$ cat src/rtl/crp16_alu_shifter_right_seq.sv
// CRP16 ALU multi-cycle 16-bit right shifter (logical/arithmetic) with start/done handshake.
// Optional 4-bit stepping when CRP16_ALU_SHIFTER_RIGHT_FAST_EN is defined.
module crp16_alu_shifter_right_seq (
  input  logic        clock,
  input  logic        reset,
  input  logic        start,
  input  logic [15:0] x,
  input  logic [3:0]  shift,
  input  logic        arith,
  output logic        busy,
  output logic        done,
  output logic [15:0] out,
  output logic        carry
);

  typedef enum logic [1:0] {
    IDLE  = 2'd0,
    SHIFT = 2'd1,
    DONE  = 2'd2
  } state_t;

  state_t      state, state_nxt;
  logic [15:0] acc, acc_nxt;
  logic [3:0]  cnt, cnt_nxt;
  logic        fill, fill_nxt;
  logic        carry_int, carry_int_nxt;
  logic [15:0] out_nxt;
  logic        carry_nxt;

  always_ff @(posedge clock) begin
    if (reset) begin
      state     <= IDLE;
      acc       <= '0;
      cnt       <= '0;
      fill      <= 1'b0;
      carry_int <= 1'b0;
      out       <= '0;
      carry     <= 1'b0;
    end else begin
      state     <= state_nxt;
      acc       <= acc_nxt;
      cnt       <= cnt_nxt;
      fill      <= fill_nxt;
      carry_int <= carry_int_nxt;
      out       <= out_nxt;
      carry     <= carry_nxt;
    end
  end

  always_comb begin
    state_nxt     = state;
    acc_nxt       = acc;
    cnt_nxt       = cnt;
    fill_nxt      = fill;
    carry_int_nxt = carry_int;
    out_nxt       = out;
    carry_nxt     = carry;

    case (state)
      // DONE accepts a new start just like IDLE so operations can run back to back
      IDLE, DONE: begin
        if (start) begin
          acc_nxt       = x;
          cnt_nxt       = shift;
          fill_nxt      = arith & x[15];
          carry_int_nxt = 1'b0;
          state_nxt     = SHIFT;
        end else begin
          state_nxt = IDLE;
        end
      end

      SHIFT: begin
        if (cnt != 4'd0) begin
`ifdef CRP16_ALU_SHIFTER_RIGHT_FAST_EN
          if (cnt >= 4'd4) begin
            acc_nxt       = {{4{fill}}, acc[15:4]};
            carry_int_nxt = acc[3];
            cnt_nxt       = cnt - 4'd4;
          end else begin
            acc_nxt       = {fill, acc[15:1]};
            carry_int_nxt = acc[0];
            cnt_nxt       = cnt - 4'd1;
          end
`else
          acc_nxt       = {fill, acc[15:1]};
          carry_int_nxt = acc[0];
          cnt_nxt       = cnt - 4'd1;
`endif
        end else begin
          out_nxt   = acc;
          carry_nxt = carry_int;
          state_nxt = DONE;
        end
      end

      default: state_nxt = IDLE;
    endcase
  end

  assign busy = (state == SHIFT);
  assign done = (state == DONE);

endmodule

$ cat config.mk
export PLATFORM = ihp-sg13g2
export DESIGN_NAME = crp16_alu_shifter_right_seq
export DESIGN_NICKNAME = d
export VERILOG_FILES = /design/src/rtl/crp16_alu_shifter_right_seq.sv
export SDC_FILE = /design/constraint.sdc
export NUM_CORES = 1
export LEC_CHECK = 0
export BUFFER_PORTS_ARGS = -buffer_cell sg13g2_buf_2
export CAP_MARGIN = 20
export CELL_PAD_IN_SITES_DETAIL_PLACEMENT = 0
export CELL_PAD_IN_SITES_GLOBAL_PLACEMENT = 2
export CORE_MARGIN = 22
export CORE_UTILIZATION = 37
export DETAILED_ROUTE_END_ITERATION = 7
export PLACE_DENSITY = 0.86
export RECOVER_POWER = 50
export SYNTH_ARGS = -nofsm -noshare
export SYNTH_HDL_FRONTEND = slang
export SYNTH_SLANG_ARGS = --single-unit
$ cat constraint.sdc
create_clock -name clock -period 1.3 [get_ports clock]
set_input_delay 0.26 -clock clock [delete_from_list [all_inputs] [get_ports clock]]
set_output_delay 0.26 -clock clock [all_outputs]
set_load 0.02 [all_outputs]
==> impl_metrics.json, run 1 <==
{
  "period_needed_ns": 1.16,
  "status": "complete, no violations",
  "dp_hpwl_um": 5390,
  "fin_cells": 318,
  "peakVddDrop_uv": 4510,
  "path_cells": "or4_1, a21oi_1, buf_1, nor2_1, nor3_1",
  "clockPowerShare": 0.203,
  "synth_comb_area_leader": "simple AND/OR/NAND/NOR gates",
  "cts_tree": "built",
  "synthCells": 210,
  "grt_pass1_vias": 1733,
  "path_class": "reg2reg",
  "wl_um": 6870,
  "clk_latency_ns": 0.23,
  "max_slew_margin": 0.905,
  "worstHoldStart": "reset",
  "worstReg2RegStart": "cnt[0]$_SDFFE_PP0P_",
  "die_area_um2": 20700,
  "top_usage_layer": "Metal2",
  "antenna_found_initial": 0,
  "drive_above_1_share": 0.179,
  "slew_viol_final": 0,
  "fp-row-count": 26,
  "pwr-share-comb": 0.126,
  "hold_path_class": "in2reg",
  "dp.cells": 299,
  "worst_pin_slew_ns": 0.239,
  "ff2ff_setup_slack_ns": 0.14,
  "root_buffer": "buf_4",
  "slowest_delay_ns": 0.25,
  "r2r_cells": 5,
  "p_seq_frac": 0.671,
  "fmax_mhz": 860,
  "skew_ns": 0.00768,
  "worst-endpoint-arrival_ns": 1.26,
  "startpoint_type": "flop",
  "gr-usage-metal3": 0.0750,
  "finalSetupTns_ns": 0,
  "clockBufferDepth": 2,
  "routedWlPerCell_um": 21.6,
  "min_period_over_period": 0.894,
  "crit_slowest_cell": "dfrbpq_1",
  "ys_seq_elements": 41,
  "ys_types": 27,
  "fanout_violations": 0,
  "first_pass_iters": 4,
  "postCtsSetupBuffers": 0,
  "grt_first_pass_wirelength_um": 11000,
  "crit_path_end": "acc[14]$_SDFFE_PP0P_",
  "synth_xor_area_frac": 0.00392,
  "initialDrtViolationCount": 65,
  "grt_use_metal2": 0.123,
  "yosys.area_share.simple": 0.253,
  "num_vias": 1586,
  "via_per_inst": 4.99,
  "core_um2": 9810,
  "grt-ovfl-total": 0,
  "diodes": 0,
  "tap_cells": 0,
  "ctsHoldBuffers": 0,
  "initial_utilization": 0.377,
  "netSwitchingFraction": 0.197,
  "cp_max_fo": 8,
  "die_h_um": 144,
  "syn_to_final_growth_pct": 22.4,
  "cts_resized": 0,
  "cts_max_level": 3,
  "worst-endpoint-required_ns": 1.39,
  "clk_pin_slew_worst_paths_ns": 0.05,
  "io_buffers": 42,
  "finalHoldViolCount": 0,
  "synth.cell_area_um2": 3700,
  "ys_seq_area_frac": 0.542,
  "internal_power_mw": 2.25,
  "die_w_um": 144,
  "end_kind": "flop",
  "grt_usage": 0.0479,
  "yosys_warnings": 1,
  "layout.nets": 337,
  "numCtsBuffers": 9,
  "grt_max_degree": 9,
  "postRouteAntennaNets": 0,
  "yosys-mux-area-fraction": 0.0833,
  "powerDensity_nw_per_um2": 619,
  "p_leak_nw": 343,
  "rsz0062_at_grt": "false",
  "gp_congestion": 0.498,
  "syn_area_per_cell_um2": 17.6,
  "ios": 43,
  "setup_viol": 0,
  "r2r-end": "acc[14]$_SDFFE_PP0P_",
  "drc": 0,
  "p_sw_mw": 0.551,
  "synth-compound-area-share": 0.0750,
  "clock_sinks": 41,
  "use_metal4": 0,
  "maxCapViolCount": 0,
  "startpoint": "cnt[0]$_SDFFE_PP0P_"
}
## cells in the mapped netlist, drive strengths merged
cell type,instances,area (µm²)
nor4,2,32.7
or3,1,12.7
nor2b,2,18.1
a221oi,1,14.5
nand2b,3,32.7
xnor2,1,14.5
nor3,19,172
nand3,4,36.3
mux2,17,308
buf,13,138
a21oi,21,245
o21ai,2,18.1
or4,1,14.5
nor2,41,301
dfrbpq,41,2010
nand2,38,316
inv,2,12.7
tiehi,1,7.26
## cells in the final DEF, fill, tap and decap left out
master,count
or4_1,1
dfrbpq_1,41
or3_1,1
buf_4,9
o21ai_1,2
nand2b_1,2
xnor2_1,1
nand2_2,10
inv_2,1
nor3_1,19
nor2_1,41
nor2b_1,2
tiehi,41
mux2_1,17
inv_1,8
nor4_1,1
nand3_1,4
buf_1,40
nand2_1,28
buf_2,25
a21oi_1,11
nor4_2,1
nand2b_2,1
a21oi_2,10
a221oi_1,1
## layout make-up
| class | instances | area [µm²] |
|---|---|---|
| Timing Repair Buffer | 65 | 517 |
| Tie cell | 41 | 298 |
| Fill cell | 607 | 5280 |
| Multi-Input combinational cell | 153 | 1530 |
| Clock inverter | 7 | 38.1 |
| Sequential cell | 41 | 2010 |
| Inverter | 2 | 12.7 |
| Clock buffer | 9 | 131 |
## power by group through the flow
stage | sequential, mW | clock, mW | combinational [mW]
3_5_place_dp | 1.91 | 0 | 0.357
6_report | 1.88 | 0.571 | 0.352
4_1_cts | 1.88 | 0.598 | 0.359
3_3_place_gp | 1.90 | 0 | 0.357
5_1_grt | 1.89 | 0.651 | 0.397
2_1_floorplan | 1.90 | 0 | 0.258
## logic make-up after synthesis
logic type	count (synthesis)
buffers and inverters	15
and+or+nand+nor	111
DFF	41
muxes	17
xor gates and xnor gates	1
AOI/OAI and AO/OA	24
other	1
## critical path, delay by kind of cell, from the launching register on
kind	cells	cell delay [ns]
simple gates	3	0.41
flops	1	0.25
buf+inv	1	0.22
compound gates	1	0.14
## sequential cells by signal, summed over array words and instances, names as in the netlist
name	count
cnt	4
acc	16
out	16
carry_int	1
fill	1
carry	1
state	2
## how the worst min path moves through the flow
stage	to	slack, ns	depth (start not counted)
after CTS	out[11]$_SDFFE_PP0P_	0.20	2
after global placement	carry_int$_SDFFE_PP0P_	0.28	2
after global routing	out[12]$_SDFFE_PP0P_	0.19	2
after detailed placement	carry$_SDFFE_PP0P_	0.29	2
final	out[11]$_SDFFE_PP0P_	0.21	2
after floorplan	fill$_SDFFE_PP0P_	0.27	2
## metrics by stage
step                instance area, µm²  total power, mW  hold slack [ns]  utilization  setup slack (ns)
global placement                  4380             2.26            0.283        0.447             0.113
global route                      4530             2.94            0.189        0.462            0.0444
detailed placement                4380             2.26            0.290        0.447             0.114
floorplan                         3990             2.16            0.273            -             0.362
finish                            4530             2.81            0.207        0.462             0.138
CTS                               4550             2.84            0.202        0.464            0.0973
## routing by layer
layer / wire length (µm) / share of wire
Metal2: 3740 / 0.54
Metal3: 3090 / 0.45
Metal4: 46 / 0.0067
Metal5: 0 / 0
(Power assumes the default switching activity.)
==> run 2, diff against run 1 <==
--- a/config.mk
+++ b/config.mk
@@ -12,7 +12,7 @@
 export CORE_MARGIN = 22
 export CORE_UTILIZATION = 37
 export DETAILED_ROUTE_END_ITERATION = 7
-export PLACE_DENSITY = 0.86
+export PLACE_DENSITY = 0.77
 export RECOVER_POWER = 50
 export SYNTH_ARGS = -nofsm -noshare
 export SYNTH_HDL_FRONTEND = slang
==> run 2 against run 1 <==
Net effect:
- largest power group unchanged
- setup slack got worse by 0.015 ns
- register-to-register slack lost 0.02 ns
- critical endpoint unchanged
- global-route usage fell by 0.062 points
- via count up 1.1%
- critical path depth unchanged
- power up 0.43%
- die area unchanged
- combinational power is essentially flat
==> impl_metrics.json, run 2 (synthesized netlist as in run 1, its figures left out) <==
{
  "die_h_um": 144,
  "grt_first_pass_wirelength_um": 10800,
  "finalSetupTns_ns": 0,
  "peakVddDrop_uv": 7910,
  "die_w_um": 144,
  "cts_resized": 0,
  "dp_hpwl_um": 5480,
  "clockPowerShare": 0.206,
  "dp.cells": 300,
  "grt_pass1_vias": 1750,
  "io_buffers": 42,
  "cts_tree": "built",
  "core_um2": 9810,
  "num_vias": 1603,
  "antenna_found_initial": 0,
  "fanout_violations": 0,
  "routedWlPerCell_um": 22.2,
  "pre_cts_slack_ns": 0.139,
  "via_per_inst": 5.07,
  "fin_ws_ns": 0.122,
  "p_sw_mw": 0.563,
  "max_slew_margin": 0.907,
  "numCtsBuffers": 9,
  "top_regs": "acc x16, out x16, cnt x4",
  "grt-ovfl-total": 0,
  "worst-endpoint-required_ns": 1.40,
  "p_leak_nw": 334,
  "fillers": 651,
  "tap_cells": 0,
  "finalHoldViolCount": 0,
  "clock_sinks": 41,
  "maxCapViolCount": 0,
  "netSwitchingFraction": 0.200,
  "skew_ns": 0.00462,
  "min_period_over_period": 0.906,
  "diodes": 0,
  "end_kind": "flop",
  "postCtsSetupBuffers": 0,
  "internal_power_mw": 2.25,
  "initial_utilization": 0.377,
  "final_cell_mix": "41 x dfrbpq_1, 41 x tiehi, 40 x nor2_1",
  "ff2ff_setup_slack_ns": 0.12,
  "ios": 43,
  "root_buffer": "buf_4",
  "rsz0062_at_grt": "false",
  "setup_viol": 0,
  "postRouteAntennaNets": 0,
  "fin_cells": 316,
  "wl_um": 7010,
  "drc": 0,
  "period_needed_ns": 1.18,
  "initialDrtViolationCount": 52,
  "regArea_um2": 2010,
  "gp_congestion": 0.512,
  "fmax_mhz": 849,
  "hold_path_class": "in2reg",
  "multi_input_area_um2": 1540,
  "die_area_um2": 20700,
  "grt_usage": 0.0473,
  "ctsHoldBuffers": 0,
  "cts_max_level": 3,
  "first_pass_iters": 4,
  "slew_viol_final": 0,
  "syn_to_final_growth_pct": 22.4,
  "drive_above_1_share": 0.196,
  "powerDensity_nw_per_um2": 622,
  "clockBufferDepth": 2,
  "layout.nets": 335,
  "clk_pin_slew_worst_paths_ns": 0.05,
  "fp-row-count": 26,
  "startpoint_type": "flop",
  "p_seq_frac": 0.668,
  "worst_pin_slew_ns": 0.234,
  "pwr-share-comb": 0.126,
  "clk_latency_ns": 0.23,
  "status": "complete, no violations",
  "path_class": "reg2reg",
  "worst-endpoint-arrival_ns": 1.27,
  "cp_max_fo": 8,
  "grt_max_degree": 9
}
run 2: cell count changes in the layout (fill, tap and decap cells not counted), sizes merged:
| cell | change |
|---|---|
| buf | -2 |
run 2: final cells by class:
class	count	area share
Sequential cell	41	0.443
Tie cell	41	0.0657
Multi-Input combinational cell	153	0.339
Timing Repair Buffer	63	0.112
Inverter	2	0.00280
Clock buffer	9	0.0288
Clock inverter	7	0.00841
run 2: worst max-delay path: stages (launching register included):
cell and delay, ns:
dfrbpq_1 0.24, or4_1 0.25, a21oi_1 0.21, buf_2 0.19, nor2_1 0.06, nor3_1 0.09
run 2: stage by stage:
step | instance area [µm²] | hold slack [ns] | power (mW) | util
after floorplan | 3990 | 0.273 | 2.16 | -
after global placement | 4400 | 0.284 | 2.27 | 0.448
after detailed placement | 4400 | 0.290 | 2.27 | 0.448
after CTS | 4570 | 0.203 | 2.85 | 0.465
after global routing | 4530 | 0.205 | 2.94 | 0.462
final | 4530 | 0.214 | 2.82 | 0.462
run 2: power by group through the flow:
stage / combinational (mW) / sequential, mW / clock, mW
finish: 0.354 / 1.88 / 0.581
global route: 0.395 / 1.89 / 0.656
CTS: 0.364 / 1.88 / 0.607
detailed placement: 0.362 / 1.91 / 0
global placement: 0.365 / 1.90 / 0
floorplan: 0.258 / 1.90 / 0
run 2: worst paths after layout:
path	endpoint	startpoint	depth (start not counted)
setup reg to reg	acc[14]$_SDFFE_PP0P_	cnt[0]$_SDFFE_PP0P_	5
hold / removal	fill$_SDFFE_PP0P_	arith	3
setup / recovery	acc[14]$_SDFFE_PP0P_	cnt[0]$_SDFFE_PP0P_	5
hold reg to reg	carry$_SDFFE_PP0P_	carry$_SDFFE_PP0P_	2
run 2: routing by layer:
metal | vias up | global-route usage | share of wire | wire [µm]
Metal3 | 2 | 0.0804 | 0.48 | 3380
Metal4 | 0 | 0 | 0.0011 | 8
Metal2 | 702 | 0.113 | 0.52 | 3620
Metal5 | - | 0 | 0 | 0
Metal1 | 899 | - | - | -
==> run 3, diff against run 2 <==
--- a/config.mk
+++ b/config.mk
@@ -5,12 +5,13 @@
 export SDC_FILE = /design/constraint.sdc
 export NUM_CORES = 1
 export LEC_CHECK = 0
+export ABC_AREA = 1
 export BUFFER_PORTS_ARGS = -buffer_cell sg13g2_buf_2
 export CAP_MARGIN = 20
 export CELL_PAD_IN_SITES_DETAIL_PLACEMENT = 0
 export CELL_PAD_IN_SITES_GLOBAL_PLACEMENT = 2
 export CORE_MARGIN = 22
-export CORE_UTILIZATION = 37
+export CORE_UTILIZATION = 36
 export DETAILED_ROUTE_END_ITERATION = 7
 export PLACE_DENSITY = 0.77
 export RECOVER_POWER = 50
==> run 3 against run 2 <==
Net effect:
- combinational power decreased by 5.6%
- global-route usage grew 0.10 points
- first-iteration DRC count rose by 42%
- final area about the same
- cell count increased by 4.7%
- maximum frequency down 1.7%
- critical endpoint is now out[7]$_SDFFE_PP0P_
- largest cell class unchanged
- highest routed layer unchanged
==> impl_metrics.json, run 3 <==
{
  "worst-endpoint-arrival_ns": 1.30,
  "ys_seq_elements": 41,
  "yosys_warnings": 1,
  "grt-ovfl-total": 0,
  "worstHoldStart": "arith",
  "min_period_over_period": 0.921,
  "antenna_found_initial": 0,
  "synthCells": 217,
  "worstReg2RegStart": "cnt[0]$_SDFFE_PP0P_",
  "initial_utilization": 0.368,
  "powerDensity_nw_per_um2": 610,
  "path_class": "reg2reg",
  "p_leak_nw": 336,
  "r2r-end": "out[7]$_SDFFE_PP0P_",
  "startpoint_type": "flop",
  "clk_pin_slew_worst_paths_ns": 0.05,
  "ff2ff_setup_slack_ns": 0.10,
  "synth_area_leader_cell": "dfrbpq_1",
  "timing.critical_path.buf_inv": 3,
  "via_per_inst": 4.65,
  "grt_pass1_vias": 1668,
  "wl_metal4_um": 71,
  "synth_most_common_cell": "nand2_1",
  "finish.utilization": 0.464,
  "top_regs": "acc x16, out x16, cnt x4",
  "skew_ns": 0.00420,
  "postRouteAntennaNets": 0,
  "ctsHoldBuffers": 0,
  "gp_congestion": 0.496,
  "fanout_violations": 0,
  "drc": 0,
  "worst-endpoint-required_ns": 1.41,
  "crit_slowest_cell": "dfrbpq_1",
  "wl_metal3_um": 3010,
  "tap_cells": 0,
  "wl_um": 6810,
  "grt_first_pass_wirelength_um": 10500,
  "p_seq_frac": 0.677,
  "finalSetupTns_ns": 0,
  "synth_top_area_frac": 0.559,
  "p_total_mw": 2.76,
  "final_common_cell": "nand2_1",
  "worst_pin_slew_ns": 0.164,
  "pwr-share-comb": 0.121,
  "synth_ff_type": "dfrbpq_1",
  "grt_max_degree": 9,
  "clock_sinks": 41,
  "synth.cell_area_um2": 3590,
  "cts_max_level": 3,
  "path_depth": 9,
  "synth_area_leaders": "dfrbpq_1 56%, nand2_1 19%, mux2_1 8.1%, nand3_1 5.1%, a21oi_1 2.0%",
  "finalHoldViolCount": 0,
  "end_kind": "flop",
  "internal_power_mw": 2.24,
  "crit_path_frequent_cell": "nor2_2",
  "die_h_um": 144,
  "num_vias": 1540,
  "peakVddDrop_uv": 7390,
  "fmax_mhz": 835,
  "cp_max_fo": 7,
  "slowest_delay_ns": 0.23,
  "period_needed_ns": 1.20,
  "syn_to_final_growth_pct": 26.1,
  "r2r_cells": 9,
  "final_cell_mix": "93 x nand2_1, 41 x dfrbpq_1, 41 x tiehi",
  "ios": 43,
  "first_pass_iters": 4,
  "grt_usage": 0.0483,
  "max_slew_margin": 0.935,
  "die_area_um2": 20700,
  "drive_above_1_share": 0.163,
  "status": "complete, no violations",
  "worstHoldPathCells": 3,
  "ys_types": 20,
  "min_to": "fill$_SDFFE_PP0P_",
  "setup_viol": 0,
  "slew_viol_final": 0,
  "hold_path_class": "in2reg",
  "root_buffer": "buf_4",
  "diodes": 0,
  "syn_area_per_cell_um2": 16.6,
  "synthTopCellsByCount": "93 x nand2_1, 41 x dfrbpq_1, 20 x nand3_1, 16 x mux2_1, 8 x a21oi_1",
  "io_buffers": 42,
  "routedWlPerCell_um": 20.6,
  "maxCapViolCount": 0,
  "clockBufferDepth": 2,
  "path_cells": "nor2_2, nand3_1, buf_2, nor2_2, inv_4, nor2_2, buf_8, nand2_1, nand2_1",
  "cts_tree": "built",
  "fp-row-count": 26,
  "clockPowerShare": 0.202,
  "clk_latency_ns": 0.22,
  "critPathTopFamily": "simple AND/OR/NAND/NOR gates",
  "layout.nets": 350,
  "numCtsBuffers": 9,
  "initialDrtViolationCount": 74,
  "top_layer": "Metal4",
  "core_um2": 9770,
  "die_w_um": 144,
  "dp_hpwl_um": 5420,
  "ys_seq_area_frac": 0.559,
  "netSwitchingFraction": 0.188,
  "metal2Wirelength_um": 3730,
  "p_sw_mw": 0.518
}
[run 3: cell count changes in the layout (fill, tap and decap cells not counted), moves of 5 or more]
cell,delta
nand2_1,+66
nor2_1,-36
nor3_1,-18
nand3_1,+16
a21oi_2,-10
nand2_2,-8
inv_1,+5
nor2_2,+5
[run 3: power groups by stage]
| stage | sequential [mW] | clock (mW) | combinational [mW] |
|---|---|---|---|
| after floorplan | 1.89 | 0 | 0.217 |
| after global placement | 1.89 | 0 | 0.328 |
| after detailed placement | 1.90 | 0 | 0.327 |
| after CTS | 1.87 | 0.588 | 0.328 |
| after global routing | 1.88 | 0.635 | 0.379 |
| final | 1.87 | 0.557 | 0.334 |
[run 3: cells by family (layout without fill, tap and decap cells)]
kind of cell	Yosys count	count (layout)	synth area share
AND/OR/NAND/NOR	130	130	0.284
other	1	41	0.00202
buffers and inverters	16	90	0.0399
AO/OA/AOI/OAI	12	12	0.0303
multiplexers	16	16	0.0808
flip-flops	41	41	0.559
XOR/XNOR	1	1	0.00404
[run 3: layer usage]
layer	track usage	vias up
Metal3	0.0758	8
Metal4	0	0
Metal1	-	908
Metal5	0	-
Metal2	0.123	624
[run 3: cell type report]
cell class,instances,area [µm²]
fillers,640,5240
clock buffers,9,131
inverters,8,50.8
repair buffers,66,570
tie cells,41,298
flip-flops and latches,41,2010
clock inverters,7,38.1
multi-input cells,159,1430
[run 3: worst max-delay path by stage]
stage,startpoint,end,slack [ns]
after floorplan,cnt[0]$_SDFFE_PP0P_,acc[10]$_SDFFE_PP0P_,0.26
after global placement,cnt[0]$_SDFFE_PP0P_,cnt[1]$_SDFFE_PP0P_,0.07
after detailed placement,cnt[0]$_SDFFE_PP0P_,cnt[1]$_SDFFE_PP0P_,0.07
after CTS,cnt[0]$_SDFFE_PP0P_,cnt[1]$_SDFFE_PP0P_,0.04
after global routing,cnt[0]$_SDFFE_PP0P_,out[8]$_SDFFE_PP0P_,-0.003
final,cnt[0]$_SDFFE_PP0P_,out[7]$_SDFFE_PP0P_,0.10
[run 3: repair_timing]
item	in CTS	in global routing
setup buffers	0	6
gates resized for setup	0	3
endpoints found under the setup margin	0	27
[run 3: stage by stage]
stage	cells	area, µm²	worst slack (ns)	hold WS (ns)
finish	331	4530	0.102	0.227
global route	331	4530	-0.00282	0.200
CTS	325	4500	0.0369	0.212
detailed placement	309	4330	0.0663	0.282
global placement	309	4330	0.0729	0.280
floorplan	257	3880	0.265	0.266
[run 3: tightest hold or removal path, cell delays in order]
cell and delay, ns:
buf_2 0.06, a21oi_1 0.07, nor3_1 0.04
